The PDK used here is ASAP7 with modified .lib files: the timing, capacitance and power values were changed, while the .lef, .gds and wire RC files are unchanged. All results below are for the modified .lib, and differ from what the original PDK gives.

===== config.mk =====
export PLATFORM = asap7
export DESIGN_NAME = countdown_timer_bank
export DESIGN_NICKNAME = d
export VERILOG_FILES = /design/src/rtl/timer_pkg.sv /design/src/rtl/countdown_channel.sv /design/src/rtl/countdown_timer_bank.sv
export SDC_FILE = /design/constraint.sdc
export NUM_CORES = 1
export LEC_CHECK = 0
export BC_NLDM_LIB_FILES = /design/modified/asap7sc7p5t_AO_RVT_FF_nldm_211120.lib /design/modified/asap7sc7p5t_INVBUF_RVT_FF_nldm_220122.lib /design/modified/asap7sc7p5t_OA_RVT_FF_nldm_211120.lib /design/modified/asap7sc7p5t_SIMPLE_RVT_FF_nldm_211120.lib /design/modified/asap7sc7p5t_SEQ_RVT_FF_nldm_220123.lib
export BUFFER_PORTS_ARGS = -buffer_cell BUFx2_ASAP7_75t_R
export CAP_MARGIN = 10
export CORE_MARGIN = 2
export CORE_UTILIZATION = 55
export CORNER = BC
export DETAILED_ROUTE_END_ITERATION = 7
export GPL_TIMING_DRIVEN = 0
export HOLD_SLACK_MARGIN = 2.0
export PLACE_DENSITY = 0.76
export SYNTH_ARGS = -nofsm -noshare
export SYNTH_HDL_FRONTEND = slang
export SYNTH_SLANG_ARGS = --single-unit

===== constraint.sdc =====
# times in ps, capacitances in fF
create_clock -name clk1hz -period 971 [get_ports clk1hz]
set_input_delay 0 -clock clk1hz [delete_from_list [all_inputs] [get_ports clk1hz]]
set_output_delay 0 -clock clk1hz [all_outputs]
set_load 2 [all_outputs]

===== src/rtl/timer_pkg.sv =====
// Shared types and constants for the countdown timer bank.
package timer_pkg;

  typedef enum logic [1:0] {
    IDLE,
    RUN,
    PAUSED,
    EXPIRED
  } timer_state_t;

  typedef enum logic [2:0] {
    CMD_NONE,
    CMD_CLEAR,
    CMD_LOAD,
    CMD_START,
    CMD_PAUSE
  } timer_cmd_t;

  localparam int SEC_MAX = 59;

endpackage


===== src/rtl/countdown_channel.sv =====
// One MM:SS countdown channel: command execution, 1 Hz countdown, expiry and alarm latch.
//
// state   | meaning
// --------+--------------------------------------------------------------
// IDLE    | loaded or cleared, not counting
// RUN     | counting down one second per clk1hz edge
// PAUSED  | counting suspended, value held
// EXPIRED | one-shot expiry reached, holding 00:00 until load/start/clear
module countdown_channel
  import timer_pkg::*;
#(
  parameter int MIN_W   = 7,
  parameter int SEC_W   = 6,
  parameter int MAX_MIN = 99
) (
  input  logic               clk1hz,
  input  logic               reset,
  input  timer_cmd_t         cmd,
  input  logic [MIN_W-1:0]   new_min,
  input  logic [SEC_W-1:0]   new_sec,
  input  logic               auto_reload,
  input  logic               alarm_ack,
  output timer_state_t       state,
  output logic [MIN_W-1:0]   cur_min,
  output logic [SEC_W-1:0]   cur_sec,
  output logic               expired,
  output logic               alarm_pulse,
  output logic               reject
);

  timer_state_t       state_n;
  logic [MIN_W-1:0]   cur_min_n, rld_min, rld_min_n;
  logic [SEC_W-1:0]   cur_sec_n, rld_sec, rld_sec_n;
  logic               expired_n, alarm_pulse_n;
  logic               cur_zero, rld_zero, load_bad;

  assign cur_zero = (cur_min == '0) && (cur_sec == '0);
  assign rld_zero = (rld_min == '0) && (rld_sec == '0);
  assign load_bad = (new_sec > SEC_W'(SEC_MAX)) || (new_min > MIN_W'(MAX_MIN));

  // State and value registers; reset returns the channel to IDLE at 00:00.
  always_ff @(posedge clk1hz) begin
    if (reset) begin
      state       <= IDLE;
      cur_min     <= '0;
      cur_sec     <= '0;
      rld_min     <= '0;
      rld_sec     <= '0;
      expired     <= 1'b0;
      alarm_pulse <= 1'b0;
    end else begin
      state       <= state_n;
      cur_min     <= cur_min_n;
      cur_sec     <= cur_sec_n;
      rld_min     <= rld_min_n;
      rld_sec     <= rld_sec_n;
      expired     <= expired_n;
      alarm_pulse <= alarm_pulse_n;
    end
  end

  // Next-state: any command on this channel replaces the countdown step for that cycle.
  always_comb begin
    state_n       = state;
    cur_min_n     = cur_min;
    cur_sec_n     = cur_sec;
    rld_min_n     = rld_min;
    rld_sec_n     = rld_sec;
    expired_n     = expired;
    alarm_pulse_n = 1'b0;
    reject        = 1'b0;

    // Ack first so a same-cycle expiry below sets the flag again.
    if (alarm_ack) expired_n = 1'b0;

    case (cmd)
      CMD_CLEAR: begin
        state_n   = IDLE;
        cur_min_n = '0;
        cur_sec_n = '0;
        rld_min_n = '0;
        rld_sec_n = '0;
        expired_n = 1'b0;
      end
      CMD_LOAD: begin
        if (load_bad || (state == RUN)) begin
          reject = 1'b1;
        end else begin
          state_n   = IDLE;
          cur_min_n = new_min;
          cur_sec_n = new_sec;
          rld_min_n = new_min;
          rld_sec_n = new_sec;
          expired_n = 1'b0;
        end
      end
      CMD_START: begin
        case (state)
          IDLE, PAUSED: begin
            if (cur_zero) reject = 1'b1;
            else          state_n = RUN;
          end
          EXPIRED: begin
            if (rld_zero) begin
              reject = 1'b1;
            end else begin
              state_n   = RUN;
              cur_min_n = rld_min;
              cur_sec_n = rld_sec;
              expired_n = 1'b0;
            end
          end
          default: ;
        endcase
      end
      CMD_PAUSE: begin
        if (state == RUN) state_n = PAUSED;
      end
      default: begin
        if (state == RUN) begin
          if (cur_sec != '0) begin
            cur_sec_n = cur_sec - SEC_W'(1);
          end else if (cur_min != '0) begin
            cur_min_n = cur_min - MIN_W'(1);
            cur_sec_n = SEC_W'(SEC_MAX);
          end else begin
            // 00:00 has been shown for one cycle; expire now.
            alarm_pulse_n = 1'b1;
            expired_n     = 1'b1;
            if (auto_reload) begin
              cur_min_n = rld_min;
              cur_sec_n = rld_sec;
            end else begin
              state_n = EXPIRED;
            end
          end
        end
      end
    endcase
  end

endmodule


===== src/rtl/countdown_timer_bank.sv =====
// Bank of independent MM:SS countdown timers with shared command strobes.
module countdown_timer_bank
  import timer_pkg::*;
#(
  parameter int NUM_CH  = 4,
  parameter int MIN_W   = 7,
  parameter int MAX_MIN = 99,
  parameter int SEC_W   = 6,
  parameter int CH_W    = (NUM_CH > 1) ? $clog2(NUM_CH) : 1
) (
  input  logic                    clk1hz,
  input  logic                    reset,
  input  logic [CH_W-1:0]         ch_sel,
  input  logic                    load,
  input  logic [MIN_W-1:0]        new_min,
  input  logic [SEC_W-1:0]        new_sec,
  input  logic                    start,
  input  logic                    pause,
  input  logic                    clear,
  input  logic [NUM_CH-1:0]       auto_reload,
  input  logic [NUM_CH-1:0]       alarm_ack,
  output logic                    cmd_err,
  output logic [NUM_CH-1:0]       running,
  output logic [NUM_CH-1:0]       expired,
  output logic [NUM_CH-1:0]       alarm_pulse,
  output logic [NUM_CH*MIN_W-1:0] min_out,
  output logic [NUM_CH*SEC_W-1:0] sec_out
);

  timer_cmd_t        cmd_sel;
  logic              any_strobe;
  logic              sel_bad;
  logic [NUM_CH-1:0] ch_reject;

  assign any_strobe = clear | load | start | pause;
  assign sel_bad    = ({1'b0, ch_sel} >= (CH_W+1)'(NUM_CH));

  // Strobe priority decode: clear > load > start > pause.
  always_comb begin
    cmd_sel = CMD_NONE;
    if (clear)      cmd_sel = CMD_CLEAR;
    else if (load)  cmd_sel = CMD_LOAD;
    else if (start) cmd_sel = CMD_START;
    else if (pause) cmd_sel = CMD_PAUSE;
  end

  for (genvar i = 0; i < NUM_CH; i++) begin : g_ch
    timer_cmd_t   ch_cmd;
    timer_state_t ch_state;

    assign ch_cmd = (!sel_bad && (ch_sel == CH_W'(i))) ? cmd_sel : CMD_NONE;

    countdown_channel #(
      .MIN_W   (MIN_W),
      .SEC_W   (SEC_W),
      .MAX_MIN (MAX_MIN)
    ) u_ch (
      .clk1hz      (clk1hz),
      .reset       (reset),
      .cmd         (ch_cmd),
      .new_min     (new_min),
      .new_sec     (new_sec),
      .auto_reload (auto_reload[i]),
      .alarm_ack   (alarm_ack[i]),
      .state       (ch_state),
      .cur_min     (min_out[i*MIN_W +: MIN_W]),
      .cur_sec     (sec_out[i*SEC_W +: SEC_W]),
      .expired     (expired[i]),
      .alarm_pulse (alarm_pulse[i]),
      .reject      (ch_reject[i])
    );

    assign running[i] = (ch_state == RUN);
  end

  // One-cycle error pulse for a rejected command or an out-of-range channel.
  always_ff @(posedge clk1hz) begin
    if (reset) cmd_err <= 1'b0;
    else       cmd_err <= (any_strobe && sel_bad) || (|ch_reject);
  end

endmodule


===== asap7_excerpts/config.mk =====
# From asap7/config.mk (excerpt)
# A value set with ?= is a default, which the design's own settings replace.
export DONT_USE_CELLS          = *x1p*_ASAP7* *xp*_ASAP7*
export DONT_USE_CELLS          += SDF* ICG*
export MIN_ROUTING_LAYER       ?= M2
export MIN_CLK_ROUTING_LAYER   ?= M4
export MAX_ROUTING_LAYER       ?= M7

===== asap7_excerpts/tech.lef =====
# From asap7/lef/asap7_tech_1x_201209.lef (excerpt)
LAYER M1
  TYPE ROUTING ;
  DIRECTION VERTICAL ;
  PITCH 0.036 ;
  WIDTH 0.018 ;
END M1
LAYER M2
  TYPE ROUTING ;
  DIRECTION HORIZONTAL ;
  WIDTH 0.018 ;
  PITCH 0.045 0.036 ;
END M2
LAYER M3
  TYPE ROUTING ;
  DIRECTION VERTICAL ;
  PITCH 0.036 ;
  WIDTH 0.018 ;
END M3
LAYER M4
  TYPE ROUTING ;
  DIRECTION HORIZONTAL ;
  PITCH 0.048 ;
  WIDTH 0.024 ;
END M4
LAYER M5
  TYPE ROUTING ;
  DIRECTION VERTICAL ;
  PITCH 0.048 ;
  WIDTH 0.024 ;
END M5
LAYER M6
  TYPE ROUTING ;
  DIRECTION HORIZONTAL ;
  PITCH 0.064 ;
  WIDTH 0.032 ;
END M6
LAYER M7
  TYPE ROUTING ;
  DIRECTION VERTICAL ;
  PITCH 0.064 ;
  WIDTH 0.032 ;
  TYPE ROUTING ;
  DIRECTION VERTICAL ;
END M7
# From asap7/lef/asap7sc7p5t_28_R_1x_220121a.lef (excerpt)
SITE asap7sc7p5t
  CLASS CORE ;
  SIZE 0.054 BY 0.270 ;
END asap7sc7p5t

===== asap7_excerpts/setRC.tcl =====
# From asap7/setRC.tcl (excerpt)
# kohm/um and fF/um, for estimates until the routed wires are extracted.
set_layer_rc -layer M2 -resistance 4.62311E-02 -capacitance 1.84542E-01
set_layer_rc -layer M3 -resistance 3.63251E-02 -capacitance 1.53955E-01
set_layer_rc -layer M4 -resistance 2.03083E-02 -capacitance 1.89434E-01
set_layer_rc -layer M5 -resistance 1.93005E-02 -capacitance 1.71593E-01
set_layer_rc -layer M6 -resistance 1.18619E-02 -capacitance 1.76146E-01
set_layer_rc -layer M7 -resistance 1.25311E-02 -capacitance 1.47030E-01
set_wire_rc -signal -resistance 3.23151E-02 -capacitance 1.73323E-01
set_wire_rc -clock -resistance 5.13971E-02 -capacitance 1.44549E-01

===== asap7_excerpts/modified/cells.lib =====
/* Modified .lib (not the original ASAP7 values) */
/* An excerpt, not the whole library; the values are the modified ones that the flow read. Cells:
   for some kinds of gate, the type with the most instances after synthesis. It also covers part of
   the worst setup path after synthesis. Delay tables are given for some arcs of that path, cut to
   the rows and columns near its slews and loads. The other tables are samples, cut to their first
   index points. Units and nominal conditions, the same in each file, are given once. Other cells,
   attributes and tables are omitted. */
/* /design/modified/asap7sc7p5t_AO_RVT_FF_nldm_211120.lib (modified) */
library (asap7sc7p5t_AO_RVT_FF_nldm_211120) {
  delay_model : table_lookup;
  capacitive_load_unit (1,ff);
  leakage_power_unit : "1pW";
  time_unit : "1ps";
  voltage_unit : "1V";
  input_threshold_pct_fall : 50;
  input_threshold_pct_rise : 50;
  nom_voltage : 0.77;
  output_threshold_pct_fall : 50;
  output_threshold_pct_rise : 50;
  slew_lower_threshold_pct_fall : 10;
  slew_lower_threshold_pct_rise : 10;
  slew_upper_threshold_pct_fall : 90;
  slew_upper_threshold_pct_rise : 90;
  lu_table_template (delay_template_7x7_x1) {
    variable_1 : input_net_transition;
    variable_2 : total_output_net_capacitance;
  }
  cell (AO21x1_ASAP7_75t_R) {
    area : 0.08748;
    leakage_power () {
      value : 41.8277;
    }
    pin (Y) {
      direction : output;
      function : "(A1 * A2) + (B)";
      timing () {
        related_pin : "A1";
        timing_sense : positive_unate;
        timing_type : combinational;
        cell_rise (delay_template_7x7_x1) {
          index_1 ("5, 10, 20");
          index_2 ("0.72, 1.44, 2.88");
          values ( \
            "13.7822, 16.3247, 20.8787", \
            "14.7635, 17.3102, 21.8581", \
            "16.3883, 18.9815, 23.5779" \
          );
        }
      }
    }
    pin (A1) {
      direction : input;
      capacitance : 0.638608;
    }
    pin (A2) {
      direction : input;
      capacitance : 0.653198;
    }
    pin (B) {
      direction : input;
      capacitance : 0.653497;
    }
  }
}
/* /design/modified/asap7sc7p5t_INVBUF_RVT_FF_nldm_220122.lib (modified) */
library (asap7sc7p5t_INVBUF_RVT_FF_nldm_211120) {
  lu_table_template (delay_template_7x7_x1) {
    variable_1 : input_net_transition;
    variable_2 : total_output_net_capacitance;
  }
  power_lut_template (power_template_7x7_x1) {
    variable_1 : input_transition_time;
    variable_2 : total_output_net_capacitance;
  }
  cell (BUFx2_ASAP7_75t_R) {
    area : 0.0729;
    leakage_power () {
      value : 54.7965;
    }
    pin (Y) {
      direction : output;
      function : "A";
      timing () {
        related_pin : "A";
        timing_sense : positive_unate;
        timing_type : combinational;
        cell_rise (delay_template_7x7_x1) {
          index_1 ("5, 10, 20");
          index_2 ("1.44, 2.88, 5.76");
          values ( \
            "16.5546, 19.5381, 24.8285", \
            "18.5437, 21.5197, 26.8133", \
            "22.0689, 25.0263, 30.3065" \
          );
        }
      }
    }
    pin (A) {
      direction : input;
      capacitance : 0.54819;
    }
  }
  cell (INVx1_ASAP7_75t_R) {
    area : 0.04374;
    leakage_power () {
      value : 21.5267;
    }
    pin (Y) {
      direction : output;
      function : "!A";
      timing () {
        related_pin : "A";
        timing_sense : negative_unate;
        timing_type : combinational;
        cell_rise (delay_template_7x7_x1) {
          index_1 ("5, 10, 20");
          index_2 ("0.72, 1.44, 2.88");
          values ( \
            "8.03097, 11.0846, 17.0642", \
            "10.3164, 13.685, 19.6376", \
            "13.5507, 18.0252, 25.0759" \
          );
        }
      }
      internal_power () {
        related_pin : "A";
        rise_power (power_template_7x7_x1) {
          index_1 ("5, 10, 20");
          index_2 ("0.72, 1.44, 2.88");
          values ( \
            "0.106158, 0.109332, 0.111938", \
            "0.102211, 0.104122, 0.106056", \
            "0.10359, 0.104336, 0.104959" \
          );
        }
      }
    }
    pin (A) {
      direction : input;
      capacitance : 0.574321;
    }
  }
}
/* /design/modified/asap7sc7p5t_OA_RVT_FF_nldm_211120.lib (modified) */
library (asap7sc7p5t_OA_RVT_FF_nldm_211120) {
  lu_table_template (delay_template_7x7_x1) {
    variable_1 : input_net_transition;
    variable_2 : total_output_net_capacitance;
  }
  cell (OA211x2_ASAP7_75t_R) {
    area : 0.11664;
    leakage_power () {
      value : 58.2311;
    }
    pin (Y) {
      direction : output;
      function : "(A1 * B * C) + (A2 * B * C)";
    }
    pin (A1) {
      direction : input;
      capacitance : 0.573636;
    }
    pin (A2) {
      direction : input;
      capacitance : 0.604644;
    }
    pin (B) {
      direction : input;
      capacitance : 0.463238;
    }
    pin (C) {
      direction : input;
      capacitance : 0.474097;
    }
  }
  cell (OA21x2_ASAP7_75t_R) {
    area : 0.10206;
    pin (Y) {
      direction : output;
      function : "(A1 * B) + (A2 * B)";
      timing () {
        related_pin : "A2";
        timing_sense : positive_unate;
        timing_type : combinational;
        cell_rise (delay_template_7x7_x1) {
          index_1 ("10, 20");
          index_2 ("2.88, 5.76");
          values ( \
            "30.4192, 37.3613", \
            "34.7434, 41.6887" \
          );
        }
      }
    }
    pin (A1) {
      direction : input;
      capacitance : 0.655458;
    }
    pin (A2) {
      direction : input;
      capacitance : 0.687399;
    }
    pin (B) {
      direction : input;
      capacitance : 0.6745;
    }
  }
}
/* /design/modified/asap7sc7p5t_SIMPLE_RVT_FF_nldm_211120.lib (modified) */
library (asap7sc7p5t_SIMPLE_RVT_FF_nldm_250407) {
  lu_table_template (delay_template_7x7) {
    variable_1 : input_net_transition;
    variable_2 : total_output_net_capacitance;
  }
  power_lut_template (power_template_7x7) {
    variable_1 : input_transition_time;
    variable_2 : total_output_net_capacitance;
  }
  cell (AND2x2_ASAP7_75t_R) {
    area : 0.08748;
    cell_leakage_power : 42.0392;
    leakage_power () {
      value : 42.0392;
    }
    pin (Y) {
      direction : output;
      function : "(A * B)";
    }
    pin (A) {
      direction : input;
      capacitance : 0.480698;
    }
    pin (B) {
      direction : input;
      capacitance : 0.490459;
    }
  }
  cell (AND4x2_ASAP7_75t_R) {
    area : 0.11664;
    pin (Y) {
      direction : output;
      function : "(A * B * C * D)";
      timing () {
        related_pin : "B";
        timing_sense : positive_unate;
        timing_type : combinational;
        cell_rise (delay_template_7x7) {
          index_1 ("20, 40");
          index_2 ("1.44, 2.88, 5.76");
          values ( \
            "49.6317, 55.4127, 64.8278", \
            "56.2679, 62.1576, 71.6756" \
          );
        }
      }
      timing () {
        related_pin : "C";
        timing_sense : positive_unate;
        timing_type : combinational;
        cell_rise (delay_template_7x7) {
          index_1 ("20, 40");
          index_2 ("1.44, 2.88, 5.76");
          values ( \
            "49.9358, 55.7217, 65.1395", \
            "54.484, 60.3901, 69.9038" \
          );
        }
      }
    }
    pin (A) {
      direction : input;
      capacitance : 0.558321;
    }
    pin (B) {
      direction : input;
      capacitance : 0.521596;
    }
    pin (C) {
      direction : input;
      capacitance : 0.519662;
    }
    pin (D) {
      direction : input;
      capacitance : 0.534733;
    }
  }
  cell (NAND2x1_ASAP7_75t_R) {
    area : 0.08748;
    cell_leakage_power : 39.4323;
    leakage_power () {
      value : 39.4323;
    }
    pin (Y) {
      direction : output;
      function : "(!A) + (!B)";
      timing () {
        related_pin : "A";
        timing_sense : negative_unate;
        timing_type : combinational;
        cell_rise (delay_template_7x7) {
          index_1 ("5, 10");
          index_2 ("0.72, 1.44, 2.88");
          values ( \
            "11.0896, 13.9528, 19.5185", \
            "13.4334, 16.3137, 21.9173" \
          );
        }
      }
      internal_power () {
        related_pin : "B";
        rise_power (power_template_7x7) {
          index_1 ("5, 10, 20");
          index_2 ("0.72, 1.44");
          values ( \
            "0.214963, 0.235024", \
            "0.196059, 0.213464", \
            "0.189376, 0.199788" \
          );
        }
      }
    }
    pin (A) {
      direction : input;
      capacitance : 0.938713;
    }
    pin (B) {
      direction : input;
      capacitance : 0.940078;
    }
  }
  cell (NOR2x1_ASAP7_75t_R) {
    area : 0.08748;
    cell_leakage_power : 21.5603;
    leakage_power () {
      value : 21.5603;
    }
    pin (Y) {
      direction : output;
      function : "(!A * !B)";
    }
    pin (A) {
      direction : input;
      capacitance : 1.15481;
    }
    pin (B) {
      direction : input;
      capacitance : 1.17044;
    }
  }
  cell (NOR2x2_ASAP7_75t_R) {
    area : 0.1458;
    pin (Y) {
      direction : output;
      function : "(!A * !B)";
      timing () {
        related_pin : "B";
        timing_sense : negative_unate;
        timing_type : combinational;
        cell_fall (delay_template_7x7) {
          index_1 ("20, 40");
          index_2 ("1.44, 2.88, 5.76, 11.52");
          values ( \
            "10.0072, 12.9394, 17.6364, 25.4005", \
            "12.5965, 16.4081, 22.5488, 32.1704" \
          );
        }
      }
    }
    pin (A) {
      direction : input;
      capacitance : 2.23481;
    }
    pin (B) {
      direction : input;
      capacitance : 2.36017;
    }
  }
  cell (OR3x1_ASAP7_75t_R) {
    area : 0.08748;
    cell_leakage_power : 35.6753;
    leakage_power () {
      value : 35.6753;
    }
    pin (Y) {
      direction : output;
      function : "(A) + (B) + (C)";
      timing () {
        related_pin : "A";
        timing_sense : positive_unate;
        timing_type : combinational;
        cell_rise (delay_template_7x7) {
          index_1 ("5, 10, 20");
          index_2 ("0.72, 1.44, 2.88");
          values ( \
            "9.98553, 12.0661, 15.9658", \
            "11.3922, 13.4754, 17.3826", \
            "13.3136, 15.4268, 19.3875" \
          );
        }
      }
    }
    pin (A) {
      direction : input;
      capacitance : 0.47066;
    }
    pin (B) {
      direction : input;
      capacitance : 0.441495;
    }
    pin (C) {
      direction : input;
      capacitance : 0.465313;
    }
  }
  cell (XNOR2x2_ASAP7_75t_R) {
    area : 0.16038;
    cell_leakage_power : 134.298;
    leakage_power () {
      value : 134.298;
    }
    pin (Y) {
      direction : output;
      function : "(A * B) + (!A * !B)";
      timing () {
        related_pin : "A";
        timing_sense : non_unate;
        timing_type : combinational;
        cell_rise (delay_template_7x7) {
          index_1 ("5, 10");
          index_2 ("1.44, 2.88");
          values ( \
            "22.3941, 24.8429", \
            "23.642, 26.0966" \
          );
        }
      }
    }
    pin (A) {
      direction : input;
      capacitance : 0.909082;
    }
    pin (B) {
      direction : input;
      capacitance : 0.852046;
    }
  }
}
/* /design/modified/asap7sc7p5t_SEQ_RVT_FF_nldm_220123.lib (modified) */
library (asap7sc7p5t_SEQ_RVT_FF_nldm_220123) {
  lu_table_template (delay_template_7x7) {
    variable_1 : input_net_transition;
    variable_2 : total_output_net_capacitance;
  }
  power_lut_template (passive_power_template_7x1) {
    variable_1 : input_transition_time;
  }
  cell (DFFHQNx1_ASAP7_75t_R) {
    area : 0.2916;
    leakage_power () {
      value : 73.842;
    }
    pin (QN) {
      direction : output;
      function : "IQN";
      timing () {
        related_pin : "CLK";
        timing_sense : non_unate;
        timing_type : rising_edge;
        cell_rise (delay_template_7x7) {
          index_1 ("5, 10");
          index_2 ("2.88, 5.76");
          values ( \
            "45.9355, 55.7815", \
            "47.598, 57.466" \
          );
        }
      }
    }
    pin (CLK) {
      direction : input;
      capacitance : 0.459369;
      internal_power () {
        when : "(!D * !QN)";
        fall_power (passive_power_template_7x1) {
          index_1 ("5, 10, 20");
          values ( \
            "0.693441, 0.687844, 0.682862" \
          );
        }
      }
    }
    pin (D) {
      direction : input;
      capacitance : 0.546788;
    }
    ff (IQN,IQNN) {
      clocked_on : "CLK";
      next_state : "!D";
    }
  }
}

# results with the modified .lib
Word level (Yosys, flattened, before mapping)
Index checks and enable logic that the tools add are counted.
Widths: inputs -> output; s select.
{"block": "word_totals", "out_inout_bits": 65, "reg_bits": 121, "wordCells": 381}
{"block": "op_classes", "order_cmp": 2, "n_addsub": 8, "muxes": 176, "bitwise": 8, "n_reduce_logical": 83, "eq_ne": 75}
{"op": "$mux 7", "n": 28}
{"op": "$mux 6", "n": 28}
{"op": "$pmux 7 s4", "n": 4}
{"op": "$pmux 6 s4", "n": 4}
{"op": "$mux 2", "n": 32}
{"op": "$logic_not 7->1", "n": 8}
{"op": "$pmux 7 s2", "n": 4}
{"op": "$logic_not 6->1", "n": 8}
{"op": "$pmux 6 s2", "n": 4}
{"op": "$reduce_bool 6->1", "n": 8}
{"op": "$mux 1", "n": 44}
{"op": "$ne 5x5->1 const B", "n": 8}
{"op": "$ne 3x3->1 const B", "n": 12}
{"op": "$reduce_and 9->1", "n": 4}
{"op": "$ne 2x2->1 const B", "n": 16}
{"op": "$pmux 2 s4", "n": 4}
{"op": "$reduce_and 7->1", "n": 4}
{"op": "$reduce_bool 7->1", "n": 4}
{"op": "$reduce_or 7->1", "n": 4}
{"op": "$sub 7x1->7 const B", "n": 4}
{"op": "$eq 3x2->1 const B", "n": 8}
{"op": "$mux 3", "n": 8}
{"op": "$reduce_and 6->1", "n": 4}
{"op": "$sub 6x1->6 const B", "n": 4}
{"op": "21 further kinds", "n": 96}

Depth between registers and ports, before layout
{"block": "logic_depth", "depth_word": 8, "depth_mapped": 10, "ltp_nobuf": 7}

Modules after synthesis
Synthesis repeated with hierarchy kept, for this count alone.
{"block": "hier_totals", "cells_unflattened": 1101, "area_unflattened_um2": 130.462}
{"module": "countdown_channel (g_ch[1].u_ch ...)", "instances": 3, "cells_each": 263, "area_each_um2": 31.070, "seq_area_each_um2": 8.748}
{"module": "countdown_channel (g_ch[0].u_ch)", "instances": 1, "cells_each": 276, "area_each_um2": 34.015, "seq_area_each_um2": 8.748}
{"module": "countdown_timer_bank", "instances": 1, "cells_each": 36, "area_each_um2": 3.237, "seq_area_each_um2": 0.292}

Worst setup path before layout
OpenSTA, ideal clock, no wires.
{"block": "synth_timing", "kind": "register to register", "from": "register g_ch[0].u_ch.cur_min[1]", "to": "register g_ch[0].u_ch.cur_sec[1]", "path_buffers": 0, "required_ps": 958.2, "t_arrival_ps": 310.0, "path_stages_with_launch": 7, "setup_time_ps": 12.8, "setup_slack_ps": 648.2, "cell_sequence": "DFFHQNx1 -> AND4x2 -> AND4x2 -> AND2x4 -> OA21x2 -> NOR2x2 -> OA211x2"}
{"block": "synth_via", "elab_chain_len": 5}
{"item": "from (decl)", "line": "countdown_channel.sv:24", "text": "output logic [MIN_W-1:0] cur_min,"}
{"item": "from (signal assigned)", "line": "countdown_channel.sv:53", "text": "cur_min <= cur_min_n;"}
{"item": "$reduce_bool 7->1 *", "line": "countdown_channel.sv:123", "text": "end else if (cur_min != '0) begin"}
{"item": "$mux 6", "line": "countdown_channel.sv:123"}
{"item": "$mux 6", "line": "countdown_channel.sv:121", "text": "if (cur_sec != '0) begin"}
{"item": "$mux 6", "line": "countdown_channel.sv:120", "text": "if (state == RUN) begin"}
{"item": "$pmux 6 s4", "line": "countdown_channel.sv:76", "text": "case (cmd)"}
{"item": "to (signal assigned)", "line": "countdown_channel.sv:54", "text": "cur_sec <= cur_sec_n;"}
{"item": "to (decl)", "line": "countdown_channel.sv:25", "text": "output logic [SEC_W-1:0] cur_sec,"}
Every way passes the cells marked *; elsewhere a longest branch is shown, timed or not. The select of a mux whose other input is x is not followed.
A chain may end at the register's enable or synchronous reset.

Worst setup path after layout
{"block": "layout_timing", "from": "register g_ch[0].u_ch.cur_min[0]", "to": "register g_ch[0].u_ch.cur_sec[5]"}
The elaborated chain is that of the path after synthesis.

The excerpt's cells in the synthesized netlist
{"cell": "INVx1", "n": 147, "area_um2": 6.430}
{"cell": "DFFHQNx1", "n": 121, "area_um2": 35.284}
{"cell": "NAND2x1", "n": 60, "area_um2": 5.249}
{"cell": "AND2x2", "n": 51, "area_um2": 4.461}
{"cell": "AO21x1", "n": 49, "area_um2": 4.287}
{"cell": "BUFx2", "n": 45, "area_um2": 3.280}
{"cell": "NOR2x1", "n": 36, "area_um2": 3.149}
{"cell": "OA211x2", "n": 35, "area_um2": 4.082}
{"cell": "OA21x2", "n": 34, "area_um2": 3.470}
{"cell": "OR3x1", "n": 23, "area_um2": 2.012}
{"cell": "XNOR2x2", "n": 14, "area_um2": 2.245}
{"cell": "AND4x2", "n": 7, "area_um2": 0.816}
{"cell": "NOR2x2", "n": 2, "area_um2": 0.292}
{"cell": "types not in the excerpt (33)", "n": 319, "area_um2": 40.168}
{"cell": "all cells", "n": 943, "area_um2": 115.226}

Cell delays on the worst setup path before layout
OpenSTA, ideal clock, no wires.
{"block": "synth_launch", "kind": "register to register", "launch_clk_at_ps": 0.0}
{"cell": "DFFHQNx1", "arc": "CLK->QN", "edge_in_out": "rise->rise", "input_transition_ps": 0.0, "load_fF": 4.56, "cell_delay_ps": 50.0}
{"cell": "AND4x2", "arc": "B->Y", "edge_in_out": "rise->rise", "input_transition_ps": 38.1, "load_fF": 4.43, "cell_delay_ps": 66.6}
{"cell": "AND4x2", "arc": "C->Y", "edge_in_out": "rise->rise", "input_transition_ps": 38.2, "load_fF": 3.56, "cell_delay_ps": 62.2}
{"cell": "AND2x4", "arc": "B->Y", "edge_in_out": "rise->rise", "input_transition_ps": 33.6, "load_fF": 1.26, "cell_delay_ps": 33.5}
{"cell": "OA21x2", "arc": "A2->Y", "edge_in_out": "rise->rise", "input_transition_ps": 11.7, "load_fF": 5.72, "cell_delay_ps": 38.0}
{"cell": "NOR2x2", "arc": "B->Y", "edge_in_out": "rise->fall", "input_transition_ps": 34.7, "load_fF": 4.64, "cell_delay_ps": 19.0}
{"cell": "OA211x2", "arc": "A2->Y", "edge_in_out": "fall->fall", "input_transition_ps": 22.3, "load_fF": 0.54, "cell_delay_ps": 40.6}
{"block": "synth_capture", "t_arrival_ps": 310.0, "required_ps": 958.2, "setup_slack_ps": 648.2}

# results with the modified .lib
==> key figures <==
Timing
  • RSZ-0062 raised after global routing: no
  • Min Tclk post-route: 346.5 ps
  • Slew headroom: 72.92%
  • Slew Viols, Final: 0
  • Final worst-path cycle share: between 30% and 40%
  • TNS Setup: 0 ps
  • Least-Margin Pin Slew: 86.65 ps
  • # setup viols final: 0
  • Achievable frequency: 2886 MHz
  • Final Hold Fails: 0
  • Clock skew: 4.456 ps

Yosys
  • Post-synth cell types: 46
  • Netlist Area Pre-Place: 115.2 µm²
  • Top cells by count, synth: INVx1, DFFHQNx1, NAND2x1
  • Synthesized Nets: 972
  • Cell count after synthesis: 943
  • Synth area leaders: DFFHQNx1, INVx1, AO22x1
  • Warnings from Yosys: 1
  • Share of the synthesized area in the top cell type: 30.62%
  • Async SR Flop Fraction: 0%
  • Count leader, synth: INVx1
  • FF+latch count, synth: 121
  • Post-synth top flop: DFFHQNx1
  • Yosys top cell by area: DFFHQNx1
  • Avg Inst Size Synth: around 0.12 µm²
  • Register area share after synthesis: 30.62%

Global route
  • Vias in the first global route: 8893
  • Global-route wire length before repair: 4870 µm
  • Largest net degree at the start of global routing: 17
  • Gr ovfl total: 0
  • Gr usage total: 11.23%

Floorplan
  • Core ar.: 206.3 µm²
  • Die footprint: 341.3 µm²
  • Initial core utilization: 55.85%
  • Num rows: 53
  • Die Ht: 18.47 µm
  • Die width: 18.47 µm
  • IO Count: 94

Routing
  • Wire length per cell: 2.593 µm
  • M2 Wirelength: 1085 µm
  • Final ANT Viol Nets: 0
  • Wire length on M3: 1569 µm
  • Vias/cell: 8.070
  • Iteration-0 DRC Markers: 291
  • Router iterations before antenna repair: 6
  • Drt drc: 0
  • WL M4: 468 µm
  • Vias: 10087
  • Highest Signal Layer: M5
  • Drt total wl: approximately 3200 µm

Worst setup path
  • Worst Setup End Kind: flop
  • Crit path kind: flop to flop
  • Critical path fanouts, max: 7
  • Arr. time, crit path: 423 ps
  • Critical path startpoint category: flop
  • Critical Path RT: roughly 1000 ps

Placed design
  • Routability Congestion: slightly below 0.6
  • Detailed Place HPWL: between 2000 and 2500 µm
  • PortBufs: 89
  • Cells after DPL: 1138

Pwr
  • Maximum vdd drop: ~1.3 mV
  • Pleak: 47.75 nW
  • Power per Cell Area: 4276 nW/µm²
  • Total power: slightly below 600 µW

Outcome
  • Status: finished, final reports clean

Clock tree
  • # H-tree levels: 4
  • Max clock buf depth: 2
  • CTS root buffer: BUFx4
  • Later-pin clock latency in the skew report: 82 ps
  • Clock slew at reported path FFs: 14 ps
  • CTS tree: done
  • TritonCTS buffer count: 17
  • Clock tree sinks: 121

Final layout
  • Layout Nets: 1162
  • Fraction of layout cells with a size suffix above 1: 42.05%
  • Fin cells: 1250
  • Final core occ: 65.83%
  • Fillers: about 1100
  • Area Growth Syn to Fin: 17.88%
  • Diodes inserted: 0

Worst hold path
  • Type of the worst min-delay path: input pin to flop

Flow run
  • Max Cap Viol: 0
## cell families (layout without fill, tap and decap cells)
logic type,Yosys count,count (layout),synth area share (%)
AO/OA/AOI/OAI,290,290,31.77
XOR/XNOR,16,16,2.227
AND/OR/NAND/NOR,303,303,25.21
flip-flops,121,121,30.62
buffers and inverters,213,414,10.17
## through the flow
step	worst slack, ps	hold WS (ps)	cell area, µm²
6_report	624.5	7.308	135.8
5_1_grt	616.6	2.401	135.8
4_1_cts	626.8	2.176	135.8
3_5_place_dp	624.3	33.74	124.8
3_3_place_gp	622.4	33.79	124.8
2_1_floorplan	648.2	5.067	115.2
## final timing paths
| check | slack (ps) | cells past startpoint | from | end |
|---|---|---|---|---|
| worst max register to register | 624 | 6 | g_ch[0].u_ch.cur_min[0]$_SDFFE_PP0P_ | g_ch[0].u_ch.cur_sec[5]$_SDFFE_PP0P_ |
| worst max-delay path | 624 | 6 | g_ch[0].u_ch.cur_min[0]$_SDFFE_PP0P_ | g_ch[0].u_ch.cur_sec[5]$_SDFFE_PP0P_ |
| worst min-delay path | 7 | 6 | new_min[5] | g_ch[0].u_ch.cur_min[5]$_SDFFE_PP0P_ |
| worst min register to register | 50 | 1 | g_ch[2].u_ch.state[1]$_SDFFE_PP0P_ | g_ch[2].u_ch.state[1]$_SDFFE_PP0P_ |
## report_power, final
part           switching, mW  internal, mW
clock network         0.0750        0.0867
logic                  0.114        0.0926
registers             0.0153         0.197
## area by class of cell
class | count | area, µm² | share of cell area [%]
multi-input cells | 609 | 68.22 | 50.23
well taps | 106 | 3.091 | 2.276
clock inverters | 5 | 0.4082 | 0.3006
flip-flops and latches | 121 | 35.28 | 25.98
inverters | 151 | 6.663 | 4.906
repair buffers | 171 | 12.47 | 9.178
clock buffers | 25 | 4.636 | 3.413
plain buffers | 62 | 5.059 | 3.725
## repair_timing
action / in CTS / in global routing
resized for setup: 0 / 0
endpoints found under the hold margin: 96 / 2
hold buffers: 81 / 1
setup buffers: 0 / 0
## routing by layer
layer  global-route usage, %  up-vias
M6                         0        0
M4                     3.985      109
M2                     25.15     5382
M5                     2.975        0
M3                     22.46      829
M1                         -     3767
M7                         0        -
## critical path, cell delays in order (launching register included)
cell	delay, ps
DFFHQNx1	56
AND4x2	74
AND4x2	67
AND2x4	36
OA21x2	40
NOR2x2	22
OA211x2	43
## state kept, by name, indices dropped and copies added, names as in the netlist
register               cells
g_ch.u_ch.state            8
g_ch.u_ch.expired          4
g_ch.u_ch.rld_min         28
g_ch.u_ch.cur_min         28
g_ch.u_ch.rld_sec         24
cmd_err                    1
g_ch.u_ch.cur_sec         24
g_ch.u_ch.alarm_pulse      4
## placed cells by master, fill, tap and decap left out, drive strengths merged
| cell type | n |
|---|---|
| OR4 | 7 |
| OA222 | 6 |
| AO211 | 1 |
| OR5 | 4 |
| AOI221 | 3 |
| AO33 | 1 |
| OA211 | 35 |
| OAI21 | 8 |
| AOI21 | 10 |
| AOI22 | 6 |
| AOI211 | 17 |
| BUF | 258 |
| NAND3 | 4 |
| AO222 | 14 |
| OA22 | 16 |
| XOR2 | 2 |
| AND4 | 33 |
| OA21 | 34 |
| NOR2 | 38 |
| NOR3 | 3 |
| AO32 | 20 |
| AND3 | 53 |
| XNOR2 | 14 |
| AND5 | 8 |
| NAND2 | 60 |
| AO221 | 20 |
| AND2 | 56 |
| OA31 | 1 |
| OR2 | 14 |
| AO31 | 1 |
| DFFHQN | 121 |
| AO21 | 50 |
| INV | 156 |
| OR3 | 23 |
| AO22 | 47 |
(Power assumes the default switching activity.)
